**src/rtl/plot_receiver.sv**
```systemverilog
// Sink for the (x, y, colour) plot stream: framebuffer write pipeline plus a sweep-order checker.
// Writes appear two cycles after acceptance; ready is low only in DONE/ERROR, until ack.
module plot_receiver #(
   parameter int WIDTH       = 160,
   parameter int HEIGHT      = 120,
   parameter int COLOUR_BITS = 3
) (
   input  logic                   clk,
   input  logic                   resetn,
   input  logic                   plot,
   input  logic [7:0]             x_in,
   input  logic [6:0]             y_in,
   input  logic [COLOUR_BITS-1:0] colour_in,
   output logic                   ready,
   input  logic                   ack,
   output logic [14:0]            fb_addr,
   output logic [COLOUR_BITS-1:0] fb_data,
   output logic                   fb_we,
   output logic [14:0]            pixel_count,
   output logic                   frame_done,
   output logic                   order_error,
   output logic                   oob_drop
);

   typedef enum logic [1:0] {S_IDLE, S_RECV, S_DONE, S_ERROR} state_t;

   localparam logic [14:0] W15        = 15'(WIDTH);
   localparam logic [14:0] LAST_COUNT = 15'(WIDTH * HEIGHT - 1);
   localparam logic [7:0]  X_LAST     = 8'(WIDTH - 1);

   // sweep checker state
   state_t      state_q, state_d;
   logic [7:0]  exp_x_q, exp_x_d;
   logic [6:0]  exp_y_q, exp_y_d;
   logic [14:0] count_q, count_d;
   logic        ready_q, ready_d;
   logic        done_q, done_d;
   logic        err_q, err_d;

   // input capture register (edge of acceptance)
   logic                   cap_vld_q, cap_vld_d;
   logic                   cap_inr_q, cap_inr_d;
   logic [7:0]             cap_x_q, cap_x_d;
   logic [6:0]             cap_y_q, cap_y_d;
   logic [COLOUR_BITS-1:0] cap_col_q, cap_col_d;

   // stage 1
   logic                   s1_vld_q, s1_vld_d;
   logic                   s1_inr_q, s1_inr_d;
   logic [7:0]             s1_x_q, s1_x_d;
   logic [6:0]             s1_y_q, s1_y_d;
   logic [COLOUR_BITS-1:0] s1_col_q, s1_col_d;

   // stage 2 (framebuffer port)
   logic                   fb_we_q, fb_we_d;
   logic [14:0]            fb_addr_q, fb_addr_d;
   logic [COLOUR_BITS-1:0] fb_data_q, fb_data_d;

   logic accept;
   logic in_range;
   logic hit;

   assign accept   = plot && ready_q;
   assign in_range = (int'(x_in) < WIDTH) && (int'(y_in) < HEIGHT);
   assign hit      = (x_in == exp_x_q) && (y_in == exp_y_q);

   // exp stays at (0,0) throughout IDLE, so a hit in IDLE means the sweep origin
   always_comb begin
      state_d = state_q;
      exp_x_d = exp_x_q;
      exp_y_d = exp_y_q;
      count_d = count_q;
      ready_d = ready_q;
      done_d  = done_q;
      err_d   = err_q;
      case (state_q)
         S_IDLE, S_RECV: begin
            if (accept && in_range) begin
               if (hit) begin
                  count_d = count_q + 15'd1;
                  if (exp_x_q == X_LAST) begin
                     exp_x_d = '0;
                     exp_y_d = exp_y_q + 7'd1;
                  end else begin
                     exp_x_d = exp_x_q + 8'd1;
                  end
                  if (count_q == LAST_COUNT) begin
                     state_d = S_DONE;
                     ready_d = 1'b0;
                     done_d  = 1'b1;
                  end else begin
                     state_d = S_RECV;
                  end
               end else if (state_q == S_RECV) begin
                  state_d = S_ERROR;
                  ready_d = 1'b0;
                  err_d   = 1'b1;
               end
            end
         end
         default: begin
            if (ack) begin
               state_d = S_IDLE;
               exp_x_d = '0;
               exp_y_d = '0;
               count_d = '0;
               ready_d = 1'b1;
               done_d  = 1'b0;
               err_d   = 1'b0;
            end
         end
      endcase
   end

   always_comb begin
      cap_vld_d = accept;
      cap_inr_d = cap_inr_q;
      cap_x_d   = cap_x_q;
      cap_y_d   = cap_y_q;
      cap_col_d = cap_col_q;
      if (accept) begin
         cap_inr_d = in_range;
         cap_x_d   = x_in;
         cap_y_d   = y_in;
         cap_col_d = colour_in;
      end

      s1_vld_d = cap_vld_q;
      s1_inr_d = cap_inr_q;
      s1_x_d   = cap_x_q;
      s1_y_d   = cap_y_q;
      s1_col_d = cap_col_q;

      fb_we_d   = s1_vld_q && s1_inr_q;
      fb_addr_d = fb_addr_q;
      fb_data_d = fb_data_q;
      if (s1_vld_q && s1_inr_q) begin
         fb_addr_d = 15'(s1_y_q) * W15 + 15'(s1_x_q);
         fb_data_d = s1_col_q;
      end
   end

   always_ff @(posedge clk or negedge resetn) begin
      if (!resetn) begin
         state_q   <= S_IDLE;
         exp_x_q   <= '0;
         exp_y_q   <= '0;
         count_q   <= '0;
         ready_q   <= 1'b1;
         done_q    <= 1'b0;
         err_q     <= 1'b0;
         cap_vld_q <= 1'b0;
         cap_inr_q <= 1'b0;
         cap_x_q   <= '0;
         cap_y_q   <= '0;
         cap_col_q <= '0;
         s1_vld_q  <= 1'b0;
         s1_inr_q  <= 1'b0;
         s1_x_q    <= '0;
         s1_y_q    <= '0;
         s1_col_q  <= '0;
         fb_we_q   <= 1'b0;
         fb_addr_q <= '0;
         fb_data_q <= '0;
      end else begin
         state_q   <= state_d;
         exp_x_q   <= exp_x_d;
         exp_y_q   <= exp_y_d;
         count_q   <= count_d;
         ready_q   <= ready_d;
         done_q    <= done_d;
         err_q     <= err_d;
         cap_vld_q <= cap_vld_d;
         cap_inr_q <= cap_inr_d;
         cap_x_q   <= cap_x_d;
         cap_y_q   <= cap_y_d;
         cap_col_q <= cap_col_d;
         s1_vld_q  <= s1_vld_d;
         s1_inr_q  <= s1_inr_d;
         s1_x_q    <= s1_x_d;
         s1_y_q    <= s1_y_d;
         s1_col_q  <= s1_col_d;
         fb_we_q   <= fb_we_d;
         fb_addr_q <= fb_addr_d;
         fb_data_q <= fb_data_d;
      end
   end

   assign ready       = ready_q;
   assign pixel_count = count_q;
   assign frame_done  = done_q;
   assign order_error = err_q;
   assign fb_we       = fb_we_q;
   assign fb_addr     = fb_addr_q;
   assign fb_data     = fb_data_q;
   assign oob_drop    = s1_vld_q && !s1_inr_q;

endmodule

```
**config.mk**
```make
export PLATFORM = ihp-sg13g2
export DESIGN_NAME = plot_receiver
export DESIGN_NICKNAME = d
export VERILOG_FILES = /design/src/rtl/plot_receiver.sv
export SDC_FILE = /design/constraint.sdc
export NUM_CORES = 1
export LEC_CHECK = 0
export ABC_AREA = 1
export BUFFER_PORTS_ARGS = -buffer_cell sg13g2_buf_2
export CELL_PAD_IN_SITES_DETAIL_PLACEMENT = 1
export CELL_PAD_IN_SITES_GLOBAL_PLACEMENT = 1
export CORE_MARGIN = 22
export CORE_UTILIZATION = 46
export DETAILED_ROUTE_END_ITERATION = 16
export GPL_TIMING_DRIVEN = 1
export HOLD_SLACK_MARGIN = 0.15
export PLACE_DENSITY = 0.86
export SETUP_SLACK_MARGIN = 0.02
export SLEW_MARGIN = 20
export SYNTH_ARGS = -nofsm -noshare
export SYNTH_HDL_FRONTEND = slang
export SYNTH_SLANG_ARGS = --single-unit
```
**constraint.sdc**
```tcl
create_clock -name clk -period 1.6 [get_ports clk]
set_input_delay 0.24 -clock clk [delete_from_list [all_inputs] [get_ports clk]]
set_output_delay 0.24 -clock clk [all_outputs]
set_load 0.02 [all_outputs]
```
**Word level (Yosys, flattened, before mapping)**

Index checks and enable logic that the tools add are counted.

- Bits of input ports: 22
- Bits in registers: 94
- Output and inout bits: 38

- Add/subtract/negate cells: 4
- Multiply operators: 1
- Mux-type cells: 35
- Equality and inequality tests: 13
- Reductions and logical operators: 16
- Magnitude comparators: 2

Operators with widths:

| operator | count |
|---|---|
| $mux W15 | 4 |
| $mux W8 | 5 |
| $mux W7 | 5 |
| $reduce_and A4 Y1 | 4 |
| $add A15 B1 Y15 const B | 1 |
| $add A15 B8 Y15 | 1 |
| $eq A15 B15 Y1 const B | 1 |
| $mux W1 | 15 |
| $mux W2 | 6 |
| $ne A2 B2 Y1 const B | 6 |
| $mul A7 B3 Y10 const B | 1 |
| $add A8 B1 Y8 const B | 1 |
| $eq A8 B8 Y1 | 1 |
| $eq A8 B8 Y1 const B | 1 |
| $lt A8 B8 Y1 const B | 1 |
| $add A7 B1 Y7 const B | 1 |
| $eq A7 B7 Y1 | 1 |
| $lt A7 B7 Y1 const B | 1 |
| $logic_and A1 B1 Y1 | 6 |
| $ne A3 B3 Y1 const B | 2 |
| $reduce_and A3 Y1 | 2 |
| $eq A2 B1 Y1 const B | 1 |
| $logic_not A2 Y1 | 1 |
| $reduce_bool A2 Y1 | 1 |
| other kinds (2) | 2 |

**Longest topological paths before layout**

Gate-level depths: netlist (run 1).

- Depth in word-level cells: 5
- Mapped depth: 14
- Depth with buffers taken out: 14

**Worst setup path before layout (run 1)**

Ideal clock, no wire load.

- Kind: register -> register
- From: reg count_q[2] (netlist: pixel_count[2])
- To: reg count_q[13] (netlist: pixel_count[13])
- Setup slack: 0.304 ns
- Clock period less this slack: 1.296 ns
- Required time: 1.481 ns
- Arrival time: 1.177 ns
- Library setup time: 0.119 ns
- Stages on the path, launching flop included: 11
- Path through: dfrbpq_1 -> inv_2 -> nor3_2 -> nand4_1 -> nor3_2 -> nand2_2 -> nor3_2 -> nand2_2 -> nor2b_2 -> nor2_2 -> nor2_2

- Cells in the longest elaborated chain, start to end: 4

RTL lines:

| what | line | text |
|---|---|---|
| start: declaration | 35 | `logic [14:0] count_q, count_d;` |
| start signal: assignment | 169 | `count_q <= count_d;` |
| $add A15 B1 Y15 | 80 | `count_d = count_q + 15'd1;` |
| $mux W15 | 79 | `if (hit) begin` |
| $mux W15 | 78 | `if (accept && in_range) begin` |
| $mux W15 | 76 | `case (state_q)` |

No other way between the ends. The select of a mux whose other input is x is not followed.
A chain may end at the register's enable or synchronous reset.

**Worst setup path in the final report (run 1)**

- From: in plot
- To: reg count_q[13] (netlist: pixel_count[13])

- Cells in the longest elaborated chain, start to end: 4

RTL lines:

| what | line | text |
|---|---|---|
| start: declaration | 10 | `input logic plot,` |
| $logic_and A1 B1 Y1 | 63 | `assign accept = plot && ready_q;` |
| via accept | 59 | `logic accept;` |
| $logic_and A1 B1 Y1 | 78 |  |
| $ne A2 B2 Y1 (no line) | - |  |
| $reduce_and A3 Y1 (no line) | - |  |

The timed path passes the listed nets, and every way through them passes these cells.

==> impl_metrics.csv, run 1 <==
group,metric,value,unit
setup_path,worst_setup_path_end_kind,"flop",
clocking,cts_tree,"built",
sta,final-hold-violation-count,0,
setup_path,arrival,1740,ps
yosys,synth_seq_cells,94,
sta,max_freq,656.6,MHz
yosys,ys_warn_count,1,
sta,max-slew-margin-rel,0.9009,
global_routing,antenna_found_initial,0,
cells_and_area,drive_gt1_frac,0.1856,
setup_path,cpPeakStageDelay,340,ps
hold_path,hold_class,"flop to flop",
global_routing,grt_pass1_vias,3535,
yosys,ys_seq_area_frac,0.5874,
clocking,cts_made_buffers,17,
sta,min_period_over_period,0.9518,
hold_path,holdCritStartpoint,"cap_vld_q",
drt,ant_nets,0,
setup_path,cp_max_fo,6,
drt,wl_per_cell,26.07,um
setup_path,crit_chain,"dlygate4sd3_1 > buf_2 > nand2_2 > inv_4 > nand3_1 > a21oi_2 > nand2_2 > nor3_2 > buf_2 > nand2_2 > nor2b_2 > nor2_2 > nor2_2",
outcome,violations,"fanout limit",
yosys,synth_cell_types,31,
yosys,synth_comb_area_leader,"simple AND/OR/NAND/NOR gates",
placed_design,placedCellCount,518,
yosys,muxShareOfSynthArea,0.06249,
power_and_ir_drop,ir_worst_vdd,14.49,mV
yosys,ys.flop_type,"dfrbpq_1",
job,cap_violations,0,
placed_design,hpwl,11.47,mm
floorplan,chipHeight,174.6,um
floorplan,tapCellCount,0,
drt,via_count,3332,
yosys,syn_nets,453,
placed_design,io_buffers,59,
setup_path,cp_slowest_cell,"dlygate4sd3_1",
yosys,synth.avg_cell_area,18.19,sq um
global_routing,grt_pass1_wl,23.25,mm
sta,grt_setup_unrepaired,"yes",
setup_path,rr_startpoint,"pixel_count[2]",
floorplan,ios,60,
global_routing,overflow,0,
clocking,clk_pin_slew,30,ps
outcome,status,"finished with violations",
drt,drt_iter0_drc,111,
sta,fin_worst_skew,7.718,ps
global_routing,grt_usage,0.06732,
sta,worst_pin_slew,248.4,ps
setup_path,r2r_slack,130,ps
yosys,synth_cells,431,
cells_and_area,mostFrequentLayoutCells,"dfrbpq_1, buf_2, nand2_1",
setup_path,start_kind,"primary input",
yosys,netlist_area,0.007840,sq mm
hold_path,holdPathEnd,"s1_vld_q",
cells_and_area,instances_no_fill,571,
clocking,root_buffer,"buf_4",
power_and_ir_drop,power_density,877.6,mW/mm^2
drt,wl_metal2,8.741,mm
sta,setup_violations,0,
drt,vias_per_cell,5.835,
hold_path,whs_path_depth,0,
sta,finalMaxSlewViolations,0,
drt,dr_wl_metal4,518,um
power_and_ir_drop,p_total,8267,uW
setup_path,r2r_cells,12,
yosys,synth_compound_area_frac,0.05392,
yosys,synth_xor_area_frac,0.05554,
drt,drtPass1Iterations,4,
cells_and_area,diodes,0,
cells_and_area,layout_commonest_cell,"dfrbpq_1",
cells_and_area,layout.nets,593,
floorplan,floorplan.rows,34,
power_and_ir_drop,p_leak,0.4568,uW
setup_path,required,1820,ps
clocking,cts_sinks,94,
setup_path,crit_path_frequent_cell,"nand2_2",
sta,fin_crit,1523,ps
placed_design,gp_congestion,0.5214,
drt,drcViolationCount,0,
sta,drv_fanout,1,
floorplan,die_w,174.6,um
drt,wirelength,14.88,mm
setup_path,rr_endpoint,"pixel_count[13]",
cells_and_area,syn_to_final_growth,20.16,%
drt,wl_metal3,5.624,mm
clocking,clk_path_buf_depth,2,
floorplan,core,0.01672,sq mm
global_routing,grt_start_max_net_pins,17,
floorplan,initial_utilization,0.4690,
floorplan,die_area,0.03047,sq mm
yosys,yosys.area_share.simple,0.1963,
clocking,clock_latency,340,ps
setup_path,path_class,"primary input to flop",
clocking,h-tree-depth,4,
==> synthesized netlist by cell type, drive strengths merged (8+ instances only) <==
| cell | number | area [sq um] |
|---|---|---|
| dfrbpq | 94 | 4605 |
| nand2 | 62 | 468.1 |
| nor2 | 56 | 413.7 |
| inv | 48 | 281.2 |
| mux2 | 27 | 489.9 |
| a21oi | 26 | 241.3 |
| nor3 | 18 | 192.3 |
| xor2 | 17 | 246.8 |
| nand3 | 15 | 136.1 |
| nor2b | 14 | 137.9 |
| o21ai | 14 | 127.0 |
| xnor2 | 13 | 188.7 |
| nand2b | 8 | 78.02 |
==> metrics by stage <==
step	setup slack [ps]	hold slack (ps)	setup TNS [ps]	cell area [sq um]	util
after floorplan	304.5	183.6	0	7840	-
after global placement	107.5	184.3	0	8555	0.5117
after detailed placement	-21.55	185.9	-21.55	8555	0.5117
after CTS	23.67	195.3	0	9301	0.5563
after global routing	-8.091	202.9	-12.01	9420	0.5635
final	77.06	193.9	0	9420	0.5635
==> report_power, final <==
part           switching (uW)  internal, uW  total, uW
Combinational            1230          1030       2260
Sequential                325          4360       4680
Clock                     566           758       1320
Total                    2120          6150       8270
==> worst max-delay path: cells and delay by family <==
| kind | cells | cell delay (ps) |
|---|---|---|
| simple gates | 8 | 760 |
| buf+inv | 4 | 580 |
| compound gates | 1 | 150 |
==> state kept, by name, indices dropped and copies added, names as in the netlist <==
register,cells
ready,1
fb_data,3
order_error,1
cap_inr_q,1
fb_addr,15
cap_x_q,8
s1_x_q,8
exp_y_q,7
exp_x_q,8
fb_we,1
cap_vld_q,1
cap_y_q,7
pixel_count,15
frame_done,1
s1_inr_q,1
cap_col_q,3
state_q,2
s1_vld_q,1
s1_col_q,3
s1_y_q,7
==> worst max-delay path by stage <==
stage,startpoint,end,slack (ps)
after floorplan,pixel_count[2],pixel_count[13],300
after global placement,y_in[6],exp_x_q[2],110
after detailed placement,y_in[6],pixel_count[13],-20
after CTS,pixel_count[2],pixel_count[13],20
after global routing,x_in[4],exp_y_q[6],-8
final,plot,pixel_count[13],80
==> cell type report <==
type,instances,area [sq um]
Sequential cell,94,4607
Clock inverter,2,10.89
Fill cell,1086,7298
Timing Repair Buffer,127,1223
Clock buffer,17,391.9
Multi-Input combinational cell,283,2907
Inverter,48,281.2
==> cell families (layout without fill, tap and decap cells) <==
family,Yosys count,in the layout
AND/OR/NAND/NOR,182,182
flip-flops,94,94
buffers and inverters,54,194
AO/OA/AOI/OAI,44,44
XOR/XNOR,30,30
multiplexers,27,27
==> routing by layer <==
layer / vias to the layer above / GRT usage / share of wire
Metal4: 0 / 0.004012 / 0.035
Metal1: 1747 / - / -
Metal3: 74 / 0.09234 / 0.38
Metal5: - / 0 / 0
Metal2: 1511 / 0.1847 / 0.59
==> timing repair <==
| item | CTS | global route |
|---|---|---|
| setup buffers | 0 | 13 |
| setup endpoints to repair | 0 | 16 |
| hold buffers | 21 | 0 |
| hold endpoints to repair | 21 | 0 |
| gates resized for setup | 0 | 6 |
Power figures use the tool's default switching activity.
==> inputs of run 2 (changes only) <==
==> constraint.sdc (replaced) <==
create_clock -name clk -period 1.6 [get_ports clk]
set_input_delay 0.16 -clock clk [delete_from_list [all_inputs] [get_ports clk]]
set_output_delay 0.16 -clock clk [all_outputs]
set_load 0.02 [all_outputs]
==> impl_metrics.csv, run 2 (synthesized netlist as in run 1, its figures left out) <==
group,metric,value,unit
clocking,h-tree-depth,4,
sta,setup_violations,0,
outcome,status,"finished with violations",
sta,final-hold-violation-count,0,
setup_path,cp_max_fo,8,
cells_and_area,mostFrequentLayoutCells,"dfrbpq_1, buf_2, nand2_1",
drt,dr_wl_metal4,278,um
setup_path,worst_setup_path_end_kind,"flop",
clocking,clk_path_buf_depth,2,
drt,wl_metal2,8.780,mm
setup_path,required,1800,ps
cells_and_area,layout.nets,588,
sta,max-slew-margin-rel,0.9053,
setup_path,crit_chain,"dlygate4sd3_1 > buf_2 > xor2_1 > nor2_1 > nand2_1 > nor2_1 > nand2_2 > nand2_2 > nand2_2 > buf_1 > nor2b_2 > buf_1 > a221oi_1",
drt,drcViolationCount,0,
sta,min_period_over_period,0.9710,
job,cap_violations,0,
sta,worst_pin_slew,237.4,ps
floorplan,tapCellCount,0,
cells_and_area,multiInputGateArea,0.002918,sq mm
sta,fin_crit,1554,ps
sta,fin_worst_skew,6.395,ps
power_and_ir_drop,seqPwrFrac,0.566,
cells_and_area,fin_area,0.009393,sq mm
power_and_ir_drop,internal-power,6138,uW
power_and_ir_drop,p_switching,2134,uW
sta,finalMaxSlewViolations,0,
global_routing,grt_pass1_vias,3446,
clocking,clock_latency,340,ps
placed_design,gp_congestion,0.5227,
power_and_ir_drop,share_comb_of_total_power,0.273,
clocking,cts_sinks,94,
floorplan,die_w,174.6,um
floorplan,chipHeight,174.6,um
sta,drv_fanout,1,
global_routing,grt_start_max_net_pins,17,
power_and_ir_drop,p_sw_frac,0.2579,
global_routing,overflow,0,
placed_design,place_area,0.008533,sq mm
floorplan,core,0.01672,sq mm
drt,wirelength,14.68,mm
drt,ant_nets,0,
setup_path,arrival,1760,ps
floorplan,initial_utilization,0.4690,
sta,max_freq,643.6,MHz
global_routing,grt_pass1_wl,22.90,mm
power_and_ir_drop,power_density,880.6,mW/mm^2
setup_path,crit_path_frequent_cell,"nand2_2",
clocking,root_buffer,"buf_4",
setup_path,cpPeakStageDelay,370,ps
drt,wl_per_cell,25.94,um
drt,wl_metal3,5.623,mm
hold_path,hold_class,"flop to flop",
power_and_ir_drop,p_leak,0.4583,uW
floorplan,ios,60,
clocking,cts_tree,"built",
setup_path,start_kind,"primary input",
sta,hold_slack,191.2,ps
drt,drtPass1Iterations,4,
cells_and_area,fillers,1097,
global_routing,grt_usage,0.06652,
clocking,clk_pin_slew,40,ps
floorplan,floorplan.rows,34,
placed_design,io_buffers,59,
floorplan,die_area,0.03047,sq mm
drt,vias_per_cell,5.866,
global_routing,antenna_found_initial,0,
clocking,cts_made_buffers,17,
drt,via_count,3320,
outcome,violations,"fanout limit",
cells_and_area,layout_commonest_cell,"dfrbpq_1",
power_and_ir_drop,ir_worst_vdd,9.774,mV
setup_path,cp_slowest_cell,"dlygate4sd3_1",
cells_and_area,diodes,0,
power_and_ir_drop,p_clk_frac,0.161,
cells_and_area,seq_area,0.004605,sq mm
drt,drt_iter0_drc,114,
drt,routed.top_layer,"Metal4",
cells_and_area,drive_gt1_frac,0.1890,
placed_design,hpwl,11.27,mm
cells_and_area,syn_to_final_growth,19.81,%
setup_path,path_class,"primary input to flop",
==> run 2: layer usage <==
metal / GRT usage / vias to the layer above
Metal1: - / 1742
Metal2: 0.1884 / 1538
Metal3: 0.08973 / 40
Metal4: 0 / 0
Metal5: 0 / -
==> run 2: stage by stage <==
| step | std cells | total power, uW | TNS, ps | setup WS [ps] | util |
|---|---|---|---|---|---|
| after floorplan | 431 | 6203 | 0 | 304.5 | - |
| after global placement | 515 | 6768 | 0 | 159.5 | 0.5104 |
| after detailed placement | 515 | 6890 | 0 | 57.01 | 0.5104 |
| after CTS | 555 | 8284 | 0 | 26.25 | 0.5550 |
| after global routing | 566 | 8725 | -428.7 | -59.05 | 0.5619 |
| final | 566 | 8272 | 0 | 46.35 | 0.5619 |
==> run 2: path summary, 6_finish.rpt <==
path / from / endpoint / slack, ps / depth (start not counted)
min in group asynchronous: resetn / exp_x_q[3] / 400 / 2
hold / removal: cap_vld_q / s1_vld_q / 190 / 0
setup reg to reg: exp_x_q[1] / exp_y_q[4] / 90 / 11
max in group asynchronous: resetn / pixel_count[0] / 670 / 4
setup / recovery: x_in[1] / exp_y_q[4] / 50 / 13
hold reg to reg: cap_vld_q / s1_vld_q / 190 / 0
==> run 2: power by group through the flow <==
stage                     clock [uW]  combinational, uW  sequential [uW]
after floorplan                    0               1410             4790
after global placement             0               2080             4690
after detailed placement           0               2170             4720
after CTS                       1370               2220             4690
after global routing            1460               2510             4760
final                           1330               2260             4680
==> run 2: repair_timing <==
| action | in CTS | in global routing |
|---|---|---|
| endpoints found under the hold margin | 22 | 0 |
| hold buffers | 21 | 0 |
| setup buffers | 0 | 12 |
| gates resized for setup | 0 | 7 |
| endpoints found under the setup margin | 0 | 15 |
==> run 2: cell type report <==
cell class | instances | share of cell area
inverters | 48 | 0.02994
multi-input cells | 283 | 0.3106
clock inverters | 2 | 0.001159
repair buffers | 122 | 0.1263
flip-flops and latches | 94 | 0.4902
clock buffers | 17 | 0.04172
==> run 2: worst max-delay path, delay by kind of cell <==
family	cells	cell delay, ps
AOI/OAI and AO/OA	1	80
xor gates and xnor gates	1	120
buffers and inverters	4	730
and+or+nand+nor	7	660
==> inputs of run 3 (changes only) <==
- CORE_UTILIZATION: 46 -> 42
- PLACE_DENSITY: 0.86 -> 0.83
- clock period: 1.6 -> 1.4 ns (I/O delays scaled with it)
==> impl_metrics.csv, run 3 (synthesized netlist as in run 1, its figures left out) <==
group,metric,value,unit
outcome,status,"finished with violations",
outcome,violations,"fanout limit, setup timing",
sta,min_period_over_period,1.006,
drt,ant_nets,0,
setup_path,worst_setup_path_end_kind,"flop",
floorplan,core,0.01804,sq mm
global_routing,metal4_usage,0.0008190,
power_and_ir_drop,power_density,989.1,mW/mm^2
global_routing,grt_most_used_layer,"Metal2",
drt,drt_iter0_drc,136,
setup_path,rr_startpoint,"pixel_count[1]",
sta,fin_ws,-8.684,ps
placed_design,gp_congestion,0.5232,
hold_path,holdCritStartpoint,"cap_vld_q",
hold_path,hold_class,"flop to flop",
cells_and_area,syn_to_final_growth,25.16,%
clocking,clk_path_buf_depth,2,
drt,wirelength,15.33,mm
cells_and_area,instances_no_fill,584,
floorplan,floorplan.rows,35,
cells_and_area,mostFrequentLayoutCells,"dfrbpq_1, buf_2, buf_1",
global_routing,overflow,0,
sta,final-hold-violation-count,0,
floorplan,die_w,180.6,um
clocking,root_buffer,"buf_4",
sta,setup_violations,3,
sta,drv_fanout,1,
setup_path,path_class,"primary input to flop",
global_routing,grtUsagemetal2,0.1693,
floorplan,tapCellCount,0,
sta,fin_worst_skew,8.002,ps
cells_and_area,diodes,0,
clocking,h-tree-depth,4,
floorplan,ios,60,
sta,max_freq,709.9,MHz
drt,wl_per_cell,26.26,um
placed_design,placedCellCount,524,
drt,via_count,3327,
placed_design,hpwl,11.26,mm
global_routing,grt_pass1_wl,23.48,mm
sta,grt_setup_unrepaired,"yes",
placed_design,io_buffers,59,
clocking,cts_made_buffers,17,
drt,drcViolationCount,0,
clocking,clk_pin_slew,40,ps
clocking,cts_tree,"built",
job,cap_violations,0,
floorplan,chipHeight,180.6,um
cells_and_area,fin_area,0.009812,sq mm
setup_path,arrival,1600,ps
floorplan,die_area,0.03263,sq mm
sta,fin_crit,1409,ps
placed_design,place_area,0.008675,sq mm
setup_path,cp_max_fo,7,
cells_and_area,layout_commonest_cell,"dfrbpq_1",
global_routing,antenna_found_initial,0,
floorplan,initial_utilization,0.4347,
cells_and_area,layout.nets,606,
cells_and_area,drive_gt1_frac,0.2997,
global_routing,grt_usage,0.06231,
drt,drtPass1Iterations,4,
global_routing,grt_start_max_net_pins,17,
sta,finalMaxSlewViolations,0,
global_routing,grt_pass1_vias,3504,
clocking,cts_sinks,94,
sta,max-slew-margin-rel,0.9023,
setup_path,required,1590,ps
clocking,clock_latency,340,ps
setup_path,startpoint,"y_in[6]",
drt,vias_per_cell,5.697,
power_and_ir_drop,ir_worst_vdd,15.96,mV
sta,worst_pin_slew,244.9,ps
power_and_ir_drop,p_leak,0.5213,uW
setup_path,start_kind,"primary input",
global_routing,metal3_usage,0.08881,
run 3: cell count changes in the layout (fill, tap and decap cells not counted), sizes merged:
| cell | previous run | this run |
|---|---|---|
| buf | 118 | 136 |
run 3: metrics by stage:
step           worst slack [ps]  TNS, ps  hold slack [ps]  utilization  power [uW]
3_3_place_gp              40.31        0            184.7       0.4810        7840
2_1_floorplan             104.5        0            183.6            -        7089
5_1_grt                  -79.79   -482.0            208.6       0.5441       10230
4_1_cts                   19.90        0            199.6       0.5258        9562
6_report                 -8.684   -19.11            203.2       0.5441        9705
3_5_place_dp             -26.80   -69.30            190.0       0.4810        7951
run 3: power breakdown:
part | switching (uW) | internal (uW) | total, uW
sequential | 367 | 5010 | 5380
combinational | 1520 | 1300 | 2810
clock | 649 | 866 | 1520
total | 2530 | 7170 | 9710
run 3: final cells by class:
type | count | area [sq um]
Fill cell | 1155 | 8223
Sequential cell | 94 | 4634
Multi-Input combinational cell | 283 | 3074
Timing Repair Buffer | 140 | 1413
Clock buffer | 17 | 391.9
Inverter | 48 | 288.5
Clock inverter | 2 | 10.89
run 3: worst max-delay path, cell delays in order:
cell           delay, ps
dlygate4sd3_1        360
buf_2                 90
xor2_1               100
nor2_1                70
nand2_1               70
nor2_2                70
nand2_2               70
nand2_2               50
nand2_2               90
buf_1                100
nor2b_2               70
buf_8                100
nand2b_1              70
a221oi_1             140
run 3: routing by layer:
| layer | share of wire | routed length [um] |
|---|---|---|
| Metal2 | 0.60 | 9155 |
| Metal3 | 0.38 | 5800 |
| Metal4 | 0.025 | 377 |
| Metal5 | 0 | 0 |
run 3: final timing paths:
kind	to	slack, ps	cells after the start
worst max-delay path	exp_y_q[2]	-9	14
worst min-delay path	s1_vld_q	200	0
worst max register to register	pixel_count[12]	-9	10
worst min register to register	s1_vld_q	200	0
max in group asynchronous	s1_y_q[4]	590	4
min in group asynchronous	pixel_count[11]	440	2
run 3: what timing repair did:
item                                   CTS  global route
hold buffers                            21             0
setup buffers                            3            17
setup endpoints to repair               21            33
gates resized for setup                 13            54
pin swaps                                9            24
endpoints found under the hold margin   26             0
